==> src/rtl/resize_addr_sequencer_if.sv <==
// rtl/resize_addr_sequencer_if.sv - control and frame-memory signals of the resize address sequencer
//
// Purpose: bundles the start/mode/done handshake with the processing FSM and
// the read/write ports of the source and destination frame memories.
// Ports (master = sequencer side):
//   start, mode          control inputs from the processing FSM
//   busy, done, state    status outputs
//   rd_en, rd_addr       source read strobe/address; rd_data returns RD_LAT cycles later
//   wr_en, wr_addr,
//   wr_data, wr_ready    destination write request held until wr_ready
interface resize_addr_sequencer_if #(
  parameter int SRC_W  = 160,
  parameter int SRC_H  = 120,
  parameter int PIX_W  = 8,
  parameter int SRC_AW = $clog2(SRC_W * SRC_H),
  parameter int DST_AW = $clog2(4 * SRC_W * SRC_H)
);
  logic              start;
  logic [1:0]        mode;
  logic              busy;
  logic              done;
  logic [2:0]        state;
  logic              rd_en;
  logic [SRC_AW-1:0] rd_addr;
  logic [PIX_W-1:0]  rd_data;
  logic              wr_en;
  logic [DST_AW-1:0] wr_addr;
  logic [PIX_W-1:0]  wr_data;
  logic              wr_ready;

  modport master (
    input  start, mode, rd_data, wr_ready,
    output busy, done, state, rd_en, rd_addr, wr_en, wr_addr, wr_data
  );

  modport slave (
    output start, mode, rd_data, wr_ready,
    input  busy, done, state, rd_en, rd_addr, wr_en, wr_addr, wr_data
  );
endinterface

==> src/rtl/resize_addr_sequencer.sv <==
// rtl/resize_addr_sequencer.sv - per-pixel source/destination address sequencer for the resize datapath
//
// Purpose: after start, walks every destination pixel in raster order, reads
// the matching source pixel (copy, 2x zoom or 2x downscale) and writes it to
// the destination frame memory, one pixel at a time.
// Ports:
//   clk      system clock, rising edge
//   reset_n  asynchronous active-low reset
//   bus      resize_addr_sequencer_if master modport (control + frame memories)
module resize_addr_sequencer #(
  parameter int SRC_W  = 160,
  parameter int SRC_H  = 120,
  parameter int PIX_W  = 8,
  parameter int RD_LAT = 1,
  parameter int SRC_AW = $clog2(SRC_W * SRC_H),
  parameter int DST_AW = $clog2(4 * SRC_W * SRC_H)
) (
  input  logic                    clk,
  input  logic                    reset_n,
  resize_addr_sequencer_if.master bus
);
  localparam int DX_W  = $clog2(2 * SRC_W) + 1;
  localparam int DY_W  = $clog2(2 * SRC_H) + 1;
  localparam int LAT_W = $clog2(RD_LAT + 1);

  localparam logic [1:0] MODE_COPY = 2'b00;
  localparam logic [1:0] MODE_ZOOM = 2'b01;
  localparam logic [1:0] MODE_DOWN = 2'b10;

  typedef enum logic [2:0] {
    S_IDLE  = 3'd0,
    S_ISSUE = 3'd1,
    S_WAIT  = 3'd2,
    S_WRITE = 3'd3,
    S_DONE  = 3'd4
  } state_t;

  state_t            state_q, state_d;
  logic [1:0]        mode_q, mode_d;
  logic [DX_W-1:0]   dx_q, dx_d, dx_last;
  logic [DY_W-1:0]   dy_q, dy_d, dy_last;
  logic [SRC_AW-1:0] row_base_q, row_base_d, sx, row_step;
  logic [DST_AW-1:0] wr_addr_q, wr_addr_d;
  logic [PIX_W-1:0]  wr_data_q, wr_data_d;
  logic [LAT_W-1:0]  lat_q, lat_d;
  logic              rd_en, last_pix;

  // Mode-dependent geometry. row_base tracks the source row start so no
  // multiplier is needed; zoom repeats each source row twice, so its base only
  // moves after the odd destination row.
  always_comb begin
    dx_last  = DX_W'(SRC_W - 1);
    dy_last  = DY_W'(SRC_H - 1);
    sx       = SRC_AW'(dx_q);
    row_step = SRC_AW'(SRC_W);
    case (mode_q)
      MODE_ZOOM: begin
        dx_last  = DX_W'(2 * SRC_W - 1);
        dy_last  = DY_W'(2 * SRC_H - 1);
        sx       = SRC_AW'(dx_q >> 1);
        row_step = dy_q[0] ? SRC_AW'(SRC_W) : '0;
      end
      MODE_DOWN: begin
        dx_last  = DX_W'(SRC_W / 2 - 1);
        dy_last  = DY_W'(SRC_H / 2 - 1);
        sx       = SRC_AW'({dx_q, 1'b0});
        row_step = SRC_AW'(2 * SRC_W);
      end
      default: ;
    endcase
  end

  assign last_pix = (dx_q == dx_last) && (dy_q == dy_last);

  always_comb begin
    state_d    = state_q;
    mode_d     = mode_q;
    dx_d       = dx_q;
    dy_d       = dy_q;
    row_base_d = row_base_q;
    wr_addr_d  = wr_addr_q;
    wr_data_d  = wr_data_q;
    lat_d      = lat_q;
    case (state_q)
      S_IDLE: begin
        if (bus.start) begin
          // Reserved mode 11 is folded into copy at the latch point.
          mode_d     = (bus.mode == 2'b11) ? MODE_COPY : bus.mode;
          dx_d       = '0;
          dy_d       = '0;
          wr_addr_d  = '0;
          row_base_d = '0;
          lat_d      = '0;
          state_d    = S_ISSUE;
        end
      end
      S_ISSUE: begin
        lat_d   = '0;
        state_d = S_WAIT;
      end
      S_WAIT: begin
        if (lat_q == LAT_W'(RD_LAT - 1)) begin
          wr_data_d = bus.rd_data;
          state_d   = S_WRITE;
        end else begin
          lat_d = lat_q + 1'b1;
        end
      end
      S_WRITE: begin
        if (bus.wr_ready) begin
          if (last_pix) begin
            state_d = S_DONE;
          end else begin
            wr_addr_d = wr_addr_q + 1'b1;
            state_d   = S_ISSUE;
            if (dx_q == dx_last) begin
              dx_d       = '0;
              dy_d       = dy_q + 1'b1;
              row_base_d = row_base_q + row_step;
            end else begin
              dx_d = dx_q + 1'b1;
            end
          end
        end
      end
      S_DONE:  state_d = S_IDLE;
      default: state_d = S_IDLE;
    endcase
  end

  always_ff @(posedge clk or negedge reset_n) begin
    if (!reset_n) begin
      state_q    <= S_IDLE;
      mode_q     <= MODE_COPY;
      dx_q       <= '0;
      dy_q       <= '0;
      row_base_q <= '0;
      wr_addr_q  <= '0;
      wr_data_q  <= '0;
      lat_q      <= '0;
    end else begin
      state_q    <= state_d;
      mode_q     <= mode_d;
      dx_q       <= dx_d;
      dy_q       <= dy_d;
      row_base_q <= row_base_d;
      wr_addr_q  <= wr_addr_d;
      wr_data_q  <= wr_data_d;
      lat_q      <= lat_d;
    end
  end

  assign rd_en       = (state_q == S_ISSUE);
  assign bus.rd_en   = rd_en;
  // Address is gated so the bus reads 0 outside ISSUE.
  assign bus.rd_addr = rd_en ? (row_base_q + sx) : '0;
  assign bus.wr_en   = (state_q == S_WRITE);
  assign bus.wr_addr = wr_addr_q;
  assign bus.wr_data = wr_data_q;
  assign bus.busy    = (state_q != S_IDLE);
  assign bus.done    = (state_q == S_DONE);
  assign bus.state   = state_q;
endmodule

==> src/flat_wrapper.sv <==
// flat-port wrapper written by rule: the top's interface ports become plain ports
module resize_addr_sequencer_flat 
#(
  parameter int SRC_W  = 160,
  parameter int SRC_H  = 120,
  parameter int PIX_W  = 8,
  parameter int RD_LAT = 1,
  parameter int SRC_AW = $clog2(SRC_W * SRC_H),
  parameter int DST_AW = $clog2(4 * SRC_W * SRC_H)
)
  (clk, reset_n, bus_start, bus_mode, bus_rd_data, bus_wr_ready, bus_busy, bus_done, bus_state, bus_rd_en, bus_rd_addr, bus_wr_en, bus_wr_addr, bus_wr_data);
  resize_addr_sequencer_if #(.SRC_W(SRC_W), .SRC_H(SRC_H), .PIX_W(PIX_W), .SRC_AW(SRC_AW), .DST_AW(DST_AW)) bus_i ();
  input  logic clk;
  input  logic reset_n;
  input wire logic [$bits(bus_i.start)-1:0] bus_start;
  input wire logic [$bits(bus_i.mode)-1:0] bus_mode;
  input wire logic [$bits(bus_i.rd_data)-1:0] bus_rd_data;
  input wire logic [$bits(bus_i.wr_ready)-1:0] bus_wr_ready;
  output wire logic [$bits(bus_i.busy)-1:0] bus_busy;
  output wire logic [$bits(bus_i.done)-1:0] bus_done;
  output wire logic [$bits(bus_i.state)-1:0] bus_state;
  output wire logic [$bits(bus_i.rd_en)-1:0] bus_rd_en;
  output wire logic [$bits(bus_i.rd_addr)-1:0] bus_rd_addr;
  output wire logic [$bits(bus_i.wr_en)-1:0] bus_wr_en;
  output wire logic [$bits(bus_i.wr_addr)-1:0] bus_wr_addr;
  output wire logic [$bits(bus_i.wr_data)-1:0] bus_wr_data;
  assign bus_i.start = bus_start;
  assign bus_i.mode = bus_mode;
  assign bus_i.rd_data = bus_rd_data;
  assign bus_i.wr_ready = bus_wr_ready;
  assign bus_busy = bus_i.busy;
  assign bus_done = bus_i.done;
  assign bus_state = bus_i.state;
  assign bus_rd_en = bus_i.rd_en;
  assign bus_rd_addr = bus_i.rd_addr;
  assign bus_wr_en = bus_i.wr_en;
  assign bus_wr_addr = bus_i.wr_addr;
  assign bus_wr_data = bus_i.wr_data;
  resize_addr_sequencer #(.SRC_W(SRC_W), .SRC_H(SRC_H), .PIX_W(PIX_W), .RD_LAT(RD_LAT), .SRC_AW(SRC_AW), .DST_AW(DST_AW)) u_core (.clk(clk), .reset_n(reset_n), .bus(bus_i));
endmodule
==> config.mk <==
export PLATFORM = asap7
export DESIGN_NAME = resize_addr_sequencer_flat
export DESIGN_NICKNAME = d
export VERILOG_FILES = /design/src/rtl/resize_addr_sequencer_if.sv /design/src/rtl/resize_addr_sequencer.sv /design/src/flat_wrapper.sv
export SDC_FILE = /design/constraint.sdc
export NUM_CORES = 1
export LEC_CHECK = 0
export BUFFER_PORTS_ARGS = -buffer_cell BUFx2_ASAP7_75t_R
export CAP_MARGIN = 0
export CORE_ASPECT_RATIO = 0.9
export CORE_MARGIN = 0.75
export CORE_UTILIZATION = 40
export CORNER = TC
export DETAILED_ROUTE_END_ITERATION = 8
export PLACE_DENSITY = 0.71
export REMOVE_ABC_BUFFERS = 1
export SLEW_MARGIN = 0
export SYNTH_ARGS = -nofsm -noshare
export SYNTH_HDL_FRONTEND = slang
export SYNTH_SLANG_ARGS = --single-unit
==> constraint.sdc <==
# times in ps, capacitances in fF
create_clock -name clk -period 440 [get_ports clk]
set_input_delay 0 -clock clk [delete_from_list [all_inputs] [get_ports clk]]
set_output_delay 0 -clock clk [all_outputs]
set_load 1 [all_outputs]
=== Word level (Yosys, flattened, before mapping) ===
Cells that the tools add are included.
Widths: inputs -> output; s select.

* Flip-flop bits (word level): 65
* Logic and storage cells: 74

* $add $sub $neg: 6
* Equal/unequal tests: 14
* Multiplexer cells: 34
* Bitwise logic cells: 1
* Reduce and logical (&&, ||, !) cells: 11

{| class="wikitable"
|+ Operators by type and width
! operator !! number
|-
| $mux 15 || 5
|-
| $pmux 15 s2 || 2
|-
| $mux 17 || 3
|-
| $mux 10 || 4
|-
| $mux 9 || 4
|-
| $pmux 9 s2 || 2
|-
| $pmux 17 s2 || 1
|-
| $pmux 11 s2 || 1
|-
| $pmux 10 s2 || 1
|-
| $add 17x1->17 const B || 1
|-
| $pmux 8 s2 || 1
|-
| $add 15x11->15 || 1
|-
| $add 15x15->15 || 1
|-
| $mux 3 || 4
|-
| $pmux 3 s4 || 1
|-
| $add 10x1->10 const B || 1
|-
| $eq 10x9->1 || 1
|-
| $add 9x1->9 const B || 1
|-
| $eq 9x8->1 || 1
|-
| $mux 8 || 1
|-
| $ne 2x2->1 const B || 4
|-
| $eq 3x2->1 const B || 2
|-
| $reduce_and 2->1 || 3
|-
| $reduce_bool 3->1 || 2
|-
| other kinds (16) || 18
|}

=== Longest topological paths before layout ===
Gate-level depths: netlist of run 1.

* Depth after elaboration: 7
* Depth in mapped cells: 11
* Depth with buffers taken out: 10

=== Worst setup path after synthesis of run 1 ===
Ideal clock, no wire load.

* Path kind: register to register
* From: reg u_core.wr_addr_q[1] (netlist: u_core.bus.wr_addr[1])
* To: reg u_core.wr_addr_q[16] (netlist: u_core.bus.wr_addr[16])
* Library setup time: 18.8 ps
* Arrival time: 400.7 ps
* Data required time: 421.2 ps
* Slack: 20.5 ps
* Stages on the path, launching flop included: 9
* Cells stage by stage: DFFASRHQNx1 > OR4x1 > OR5x1 > OR3x1 > OR4x1 > OR3x1 > OR4x1 > XNOR2x1 > AND2x2

* Cells in the longest elaborated chain, start to end: 4

{| class="wikitable"
|+ RTL lines
! what !! RTL line !! source
|-
| start, declared || resize_addr_sequencer.sv:43 || <nowiki>logic [DST_AW-1:0] wr_addr_q, wr_addr_d;</nowiki>
|-
| start signal, assigned || resize_addr_sequencer.sv:147 || <nowiki>wr_addr_q <= wr_addr_d;</nowiki>
|-
| $add 17x1->17 || resize_addr_sequencer.sv:114 || <nowiki>wr_addr_d = wr_addr_q + 1'b1;</nowiki>
|-
| $mux 17 || resize_addr_sequencer.sv:111 || <nowiki>if (last_pix) begin</nowiki>
|-
| $mux 17 || resize_addr_sequencer.sv:110 || <nowiki>if (bus.wr_ready) begin</nowiki>
|-
| $pmux 17 s2 || resize_addr_sequencer.sv:84 || <nowiki>case (state_q)</nowiki>
|}

Every way passes these cells. The select of a mux whose other input is x is not followed.
A chain may end at the register's enable or synchronous reset.

=== Final worst setup path of run 1 ===
* From: reg u_core.mode_q[0]
* To: out bus_rd_addr[11]

* Cells in the longest elaborated chain, start to end: 4

{| class="wikitable"
|+ RTL lines
! what !! RTL line !! source
|-
| start, declared || resize_addr_sequencer.sv:39 || <nowiki>logic [1:0] mode_q, mode_d;</nowiki>
|-
| start signal, assigned || resize_addr_sequencer.sv:143 || <nowiki>mode_q <= mode_d;</nowiki>
|-
| $eq 2x2->1 / $eq 2x1->1 (equally long branches) || resize_addr_sequencer.sv:56 || <nowiki>case (mode_q)</nowiki>
|-
| $pmux 11 s2 (*) || resize_addr_sequencer.sv:56 ||
|-
| $add 15x11->15 (*) || resize_addr_sequencer.sv:156 || <nowiki>assign bus.rd_addr = rd_en ? (row_base_q + sx) : '0;</nowiki>
|-
| $mux 15 (*) || resize_addr_sequencer.sv:156 ||
|-
| end, declared || flat_wrapper.sv:23 || <nowiki>output wire logic [$bits(bus_i.rd_addr)-1:0] bus_rd_addr;</nowiki>
|}

Mark *: on every way between the ends. The rest lies on a longest branch, timed or not.

==> flow_summary.toml, run 1 <==
[run_status]
violations = "setup timing"
outcome = "complete, but fails checks"

[critical_path]
r2r-end = "u_core.dx_q[1]$_DFFE_PN0P_"
crit_type = "reg2out"
worstPathCellList = "BUFx10, NAND2x2, OA211x2, AO21x1, OR4x1, AO22x2, AOI22x1, XNOR2x2, AND2x2, BUFx2"
critPathCaptureType = "primary output"
rrSetupSlack_ps = 8
rr_worst_depth = 10
cp.required_ps = 440
cp_max_fo = 6
cp.arrival_ps = 445
reg2reg_from = "u_core.mode_q[0]$_DFFE_PN0P_"
cpPeakStageDelay_ps = 78
cp_slowest_cell = "DFFASRHQNx1"
start_kind = "flop"

[layout]
final_common_cell = "BUFx2"
drive_gt1_share_pct = 38.8
diodes = 0
fillers = 735
synthToLayoutAreaGrowth_pct = 24.4
mostFrequentLayoutCells = "97 x BUFx2, 60 x INVx1, 59 x DFFASRHQNx1, 59 x TIEHIx1, 36 x AO21x1"
nets = 652

[synth]
syn_inst = 469
synth.distinct_cells = 33
yosysTopAreaCell = "DFFASRHQNx1"
syn_area_sq_um = 60.9
yosys_warnings = 1
ys_ff_latch = 59
synthTopCellsByArea = "DFFASRHQNx1 37%, OAI21x1 6.3%, AO21x1 5.6%, INVx1 4.4%, OA211x2 4.2%"
synth-main-ff-cell = "DFFASRHQNx1"
synth_seq_area_share_pct = 36.8
syn_avg_cell_area_sq_um = 0.130
async_flop_share_pct = 100
yosys.area.top_type_share_pct = 36.8

[placed_design]
portBuffers = 60
dp_slack_ps = 27.7
hpwl_um = 890
globalplace.congestion = 0.524

[timing]
worst_slew_pin_slew_ps = 143
maxSlewViolCount = 0
finalHoldViolCount = 0
maxSlewHeadroom_pct = 55.3
finalSetupViolCount = 4
fmax_mhz = 2250
post-route-period-util_pct = 101
clock_skew_ps = 3.69
rsz0062_at_grt = "yes"
worst_hold_slack_ps = 6.19
min_period_ps = 445
fin_ws_ps = -5.30

[pwr]
leakagePower_nw = 60.1
peakVddDrop_mv = 4.72
power_density_nw_per_um2 = 12000

[clock_network]
insertion_delay_ps = 62
cts_tree = "built"
htree_levels = 3
cts_root_buffer = "BUFx4"
path_clk_slew_ps = 22
clk_path_buf_depth = 2
numCtsBuffers = 9
clock_sinks = 59

[die]
die_area_sq_um = 191
ios = 61
rows = 43
die_h_um = 13.2
die_w_um = 14.5
core_sq_um = 150
start_util_pct = 40.4

[global_routing]
grt_usage_pct = 8.29
grt_pass1_vias = 4559
grt_overflow_total = 0
grt_max_degree = 32
grt_pass1_wl_mm = 2.10

[worst_hold_path]
hold_end = "u_core.bus.wr_data[1]$_DFFE_PN0P_"
min_path_type = "in2reg"
hold_start = "bus_rd_data[1]"
min_delay_path_depth = 5

[route]
wire_per_inst_um = 1.74
drcViolationCount = 0
drt_pass1_iterations = 3
drt-total-wl_mm = 1.27
via_per_inst = 6.80
drtIter0Drc = 197
ant_nets = 0
vias = 4940

[flow_run]
maxCapViolCount = 0
-- cell type report --
class                   count  area [sq um]  share of cell area, %
flip-flops and latches     59          22.4                   29.5
clock buffers              12          1.50                   1.98
tie cells                  59          2.58                   3.41
inverters                  61          2.68                   3.54
clock inverters             4         0.365                  0.482
repair buffers            123          9.61                   12.7
well taps                  86          2.51                   3.31
multi-input cells         323          34.1                   45.0
-- worst max-delay path by stage --
stage	start	end	cells after the start
finish	u_core.mode_q[0]$_DFFE_PN0P_	bus_rd_addr[11]	10
global placement	u_core.bus.wr_addr[0]$_DFFE_PN0P_	u_core.bus.wr_addr[16]$_DFFE_PN0P_	8
global route	u_core.mode_q[0]$_DFFE_PN0P_	bus_rd_addr[11]	10
CTS	u_core.mode_q[0]$_DFFE_PN0P_	bus_rd_addr[11]	10
detailed placement	u_core.bus.wr_addr[0]$_DFFE_PN0P_	u_core.bus.wr_addr[16]$_DFFE_PN0P_	8
floorplan	u_core.mode_q[0]$_DFFE_PN0P_	u_core.row_base_q[13]$_DFFE_PN0P_	10
-- sequential cells by signal (all words and copies together) (netlist names) --
| signal | flops |
|---|---|
| u_core.bus.wr_addr | 17 |
| u_core.dx_q | 10 |
| u_core.row_base_q | 10 |
| u_core.dy_q | 9 |
| u_core.bus.wr_data | 8 |
| u_core.bus.state | 3 |
| u_core.mode_q | 2 |
-- report_power, final --
group	internal [mW]	total (mW)	leakage [nW]	switching, mW
clock	0.0677	0.131	2.36	0.0634
sequential	0.193	0.255	9.05	0.0624
combinational	0.261	0.526	48.7	0.265
-- stage by stage --
step	setup TNS [ps]	power, mW	instance area, sq um	cells	utilization (%)
after floorplan	-679	0.631	61.6	502	-
after global placement	0	0.728	69.2	656	46.0
after detailed placement	0	0.735	69.2	656	46.0
after CTS	-6.80	0.907	75.3	722	50.0
after global routing	-87.9	0.949	75.7	727	50.3
final	-9.28	0.912	75.7	727	50.3
-- worst max-delay path: cells and delay by family, from the launching register on --
kind / cells / cell delay (ps)
AOI/OAI and AO/OA: 4 / 135
xor gates and xnor gates: 1 / 43
buffers and inverters: 2 / 54
DFF: 1 / 78
and+or+nand+nor: 3 / 69
-- logic make-up (layout without fill, tap and decap cells) --
family                   count (synthesis)  after routing  synth area share (%)
AND/OR/NAND/NOR                        159            159                  23.6
AO/OA/AOI/OAI                          143            143                  26.5
buffers and inverters                   86            200                  7.38
flip-flops                              59             59                  36.8
XOR/XNOR                                17             17                  4.50
adder cells (fa/ha/maj)                  4              4                  1.10
other                                    1             59                0.0719
-- per-layer routing --
| layer | track usage [%] | wire length, um | part of all wire (%) |
|---|---|---|---|
| M2 | 19.8 | 463 | 37 |
| M3 | 16.4 | 628 | 50 |
| M4 | 1.75 | 139 | 11 |
| M6 | 0 | 0 | 0 |
| M5 | 2.57 | 36 | 2.8 |
| M7 | 0 | 0 | 0 |
-- cells in the mapped netlist, types with 6 or more instances --
library cell  number
AND2x2            23
AND3x1            24
AO21x1            39
AO32x1             6
AOI21x1           10
BUFx2             25
DFFASRHQNx1       59
INVx1             61
NAND2x1           19
NOR2x1            27
OA211x2           22
OA21x2            19
OAI21x1           33
OR2x2             15
OR3x1             28
OR4x1             11
XNOR2x2           14
-- repair_timing --
item,CTS,global route
resized for setup,13,0
gates cloned,2,0
pin swaps,5,7
setup buffers,9,5
endpoints found under the setup margin,6,5
endpoints found under the hold margin,42,0
hold buffers,39,0
No activity file was read; power rests on OpenSTA's default activity.
==> run 2, diff against run 1 <==
--- a/config.mk
+++ b/config.mk
@@ -9,11 +9,10 @@
 export CAP_MARGIN = 0
 export CORE_ASPECT_RATIO = 0.9
 export CORE_MARGIN = 0.75
-export CORE_UTILIZATION = 40
+export CORE_UTILIZATION = 35
 export CORNER = TC
 export DETAILED_ROUTE_END_ITERATION = 8
-export PLACE_DENSITY = 0.71
-export REMOVE_ABC_BUFFERS = 1
+export PLACE_DENSITY = 0.66
 export SLEW_MARGIN = 0
 export SYNTH_ARGS = -nofsm -noshare
 export SYNTH_HDL_FRONTEND = slang
==> flow_summary.toml, run 2 (synthesis results as in run 1) <==
[run_status]
outcome = "completed"

[pwr]
sw_frac_of_total_pct = 43.6
power.share.clock_pct = 13.9
peakVddDrop_mv = 2.49
combPwrFrac_pct = 57.8
power_density_nw_per_um2 = 11900
p_int_mw = 0.503
power.total_mw = 0.892
pwr-share-seq_pct = 28.4
p_switching_mw = 0.389
leakagePower_nw = 58.2

[route]
drt-total-wl_mm = 1.28
via_per_inst = 6.85
vias = 4954
dr_wl_m4_um = 124
drtIter0Drc = 129
wire_per_inst_um = 1.78
drcViolationCount = 0
drt-m2-wl_um = 529
dr_wl_m3_um = 596
ant_nets = 0
drt_pass1_iterations = 3

[clock_network]
clk_path_buf_depth = 2
path_clk_slew_ps = 23
insertion_delay_ps = 62
htree_levels = 3
cts_tree = "built"
cts_root_buffer = "BUFx4"
numCtsBuffers = 9
clock_sinks = 59

[worst_hold_path]
min_path_type = "in2async"

[global_routing]
grt_pass1_vias = 4481
grt_usage_pct = 7.28
grt_max_degree = 32
grt_overflow_total = 0
grt_pass1_wl_mm = 2.09

[timing]
rsz0062_at_grt = "yes"
setup_tns_ps = 0
post-route-period-util_pct = 98.5
maxSlewHeadroom_pct = 51.6
worst_slew_pin_slew_ps = 155
min_period_ps = 434
maxSlewViolCount = 0
finalSetupViolCount = 0
finalHoldViolCount = 0
fmax_mhz = 2310
clock_skew_ps = 4.04

[critical_path]
critical_path_buf_inv_count = 2
cpPeakStageDelay_ps = 66
cp_top_family = "compound AO/OA/AOI/OAI gates"
start_kind = "flop"
cp.arrival_ps = 434
cp.required_ps = 440
critPathCaptureType = "primary output"
cp_max_fo = 11
rr_worst_depth = 10
crit_type = "reg2out"
crit_cells = 10
worstPathCellList = "BUFx10, NAND2x1, OA211x2, AO21x1, OR4x1, AO22x2, AO22x2, AO21x1, OA211x2, BUFx2"
cp_slowest_cell = "DFFASRHQNx1"

[layout]
final_common_cell = "BUFx2"
diodes = 0
mostFrequentLayoutCells = "98 x BUFx2, 59 x INVx1, 59 x DFFASRHQNx1, 59 x TIEHIx1, 37 x AO21x1"
synthToLayoutAreaGrowth_pct = 22.9
nets = 642
drive_gt1_share_pct = 37.7
largest_register_ffs = 17
post-route-util_pct = 43.4
final_cells = 723

[placed_design]
portBuffers = 60
globalplace.congestion = 0.551
dp_cells = 661
hpwl_um = 902

[die]
ios = 61
die_w_um = 15.4
rows = 46
start_util_pct = 35.3
die_area_sq_um = 216
die_h_um = 14.0
core_sq_um = 172

[flow_run]
maxCapViolCount = 0
## run 2: changes by cell type in the layout (fill, tap and decap cells not counted)
cell	delta
AO21x2	-1
BUFx3	-10
NAND2x1	+1
INVx6	-1
NAND2x2	-1
INVx5	+1
INVx2	+1
BUFx10	-1
INVx1	-1
AO21x1	+1
INVx3	+1
BUFx2	+1
BUFx4	-1
## run 2: tightest hold or removal path, delay by kind of cell
kind / cells / cell delay [ps]
buf+inv: 4 / 96
## run 2: final timing paths
kind | start | endpoint | slack (ps)
max | u_core.mode_q[0]$_DFFE_PN0P_ | bus_rd_addr[13] | 6
max in group asynchronous | reset_n | u_core.bus.wr_addr[3]$_DFFE_PN0P_ | 393
min reg2reg | u_core.bus.wr_addr[15]$_DFFE_PN0P_ | u_core.bus.wr_addr[15]$_DFFE_PN0P_ | 61
min | reset_n | u_core.bus.wr_data[1]$_DFFE_PN0P_ | 0.5
max reg2reg | u_core.mode_q[0]$_DFFE_PN0P_ | u_core.row_base_q[14]$_DFFE_PN0P_ | 19
min in group clk | bus_mode[1] | u_core.mode_q[1]$_DFFE_PN0P_ | 6
## run 2: through the flow
stage / hold WS [ps] / cell area (sq um) / setup slack [ps]
final: 0.474 / 74.8 / 6.47
after global routing: 2.79 / 74.8 / -8.81
after CTS: 1.03 / 74.6 / 0.249
after detailed placement: 25.0 / 69.3 / 24.3
after global placement: 24.7 / 69.3 / 29.6
after floorplan: -21.2 / 63.4 / 20.5
## run 2: layout make-up
class | count | area, sq um
timing repair buffer | 113 | 8.70
clock inverter | 5 | 0.423
inverter | 61 | 2.70
fill | 888 | 97.6
sequential | 59 | 22.4
tap | 92 | 2.68
clock buffer | 11 | 1.30
tie | 59 | 2.58
multi-input combinational | 323 | 34.0
## run 2: timing repair
action                                  4_1_cts  5_1_grt
endpoints found under the hold margin        45        0
hold buffers                                 38        0
gates resized for setup                       6        4
pin swaps                                     1        3
endpoints found under the setup margin        6        6
cloned                                        1        0
setup buffers                                 6        1
## run 2: power by group through the flow
stage	logic, mW	registers (mW)	clock network (mW)
after floorplan	0.412	0.246	0
after global placement	0.474	0.256	0
after detailed placement	0.479	0.257	0
after CTS	0.514	0.253	0.124
after global routing	0.542	0.258	0.129
final	0.515	0.253	0.124
## run 2: metal layers
layer,global-route usage [%],share of wire (%),up-vias
M1,-,-,1868
M2,17.9,41,2726
M3,13.9,46,313
M4,1.86,9.7,47
M5,1.89,2.6,0
M6,0,0,0
M7,0,0,-
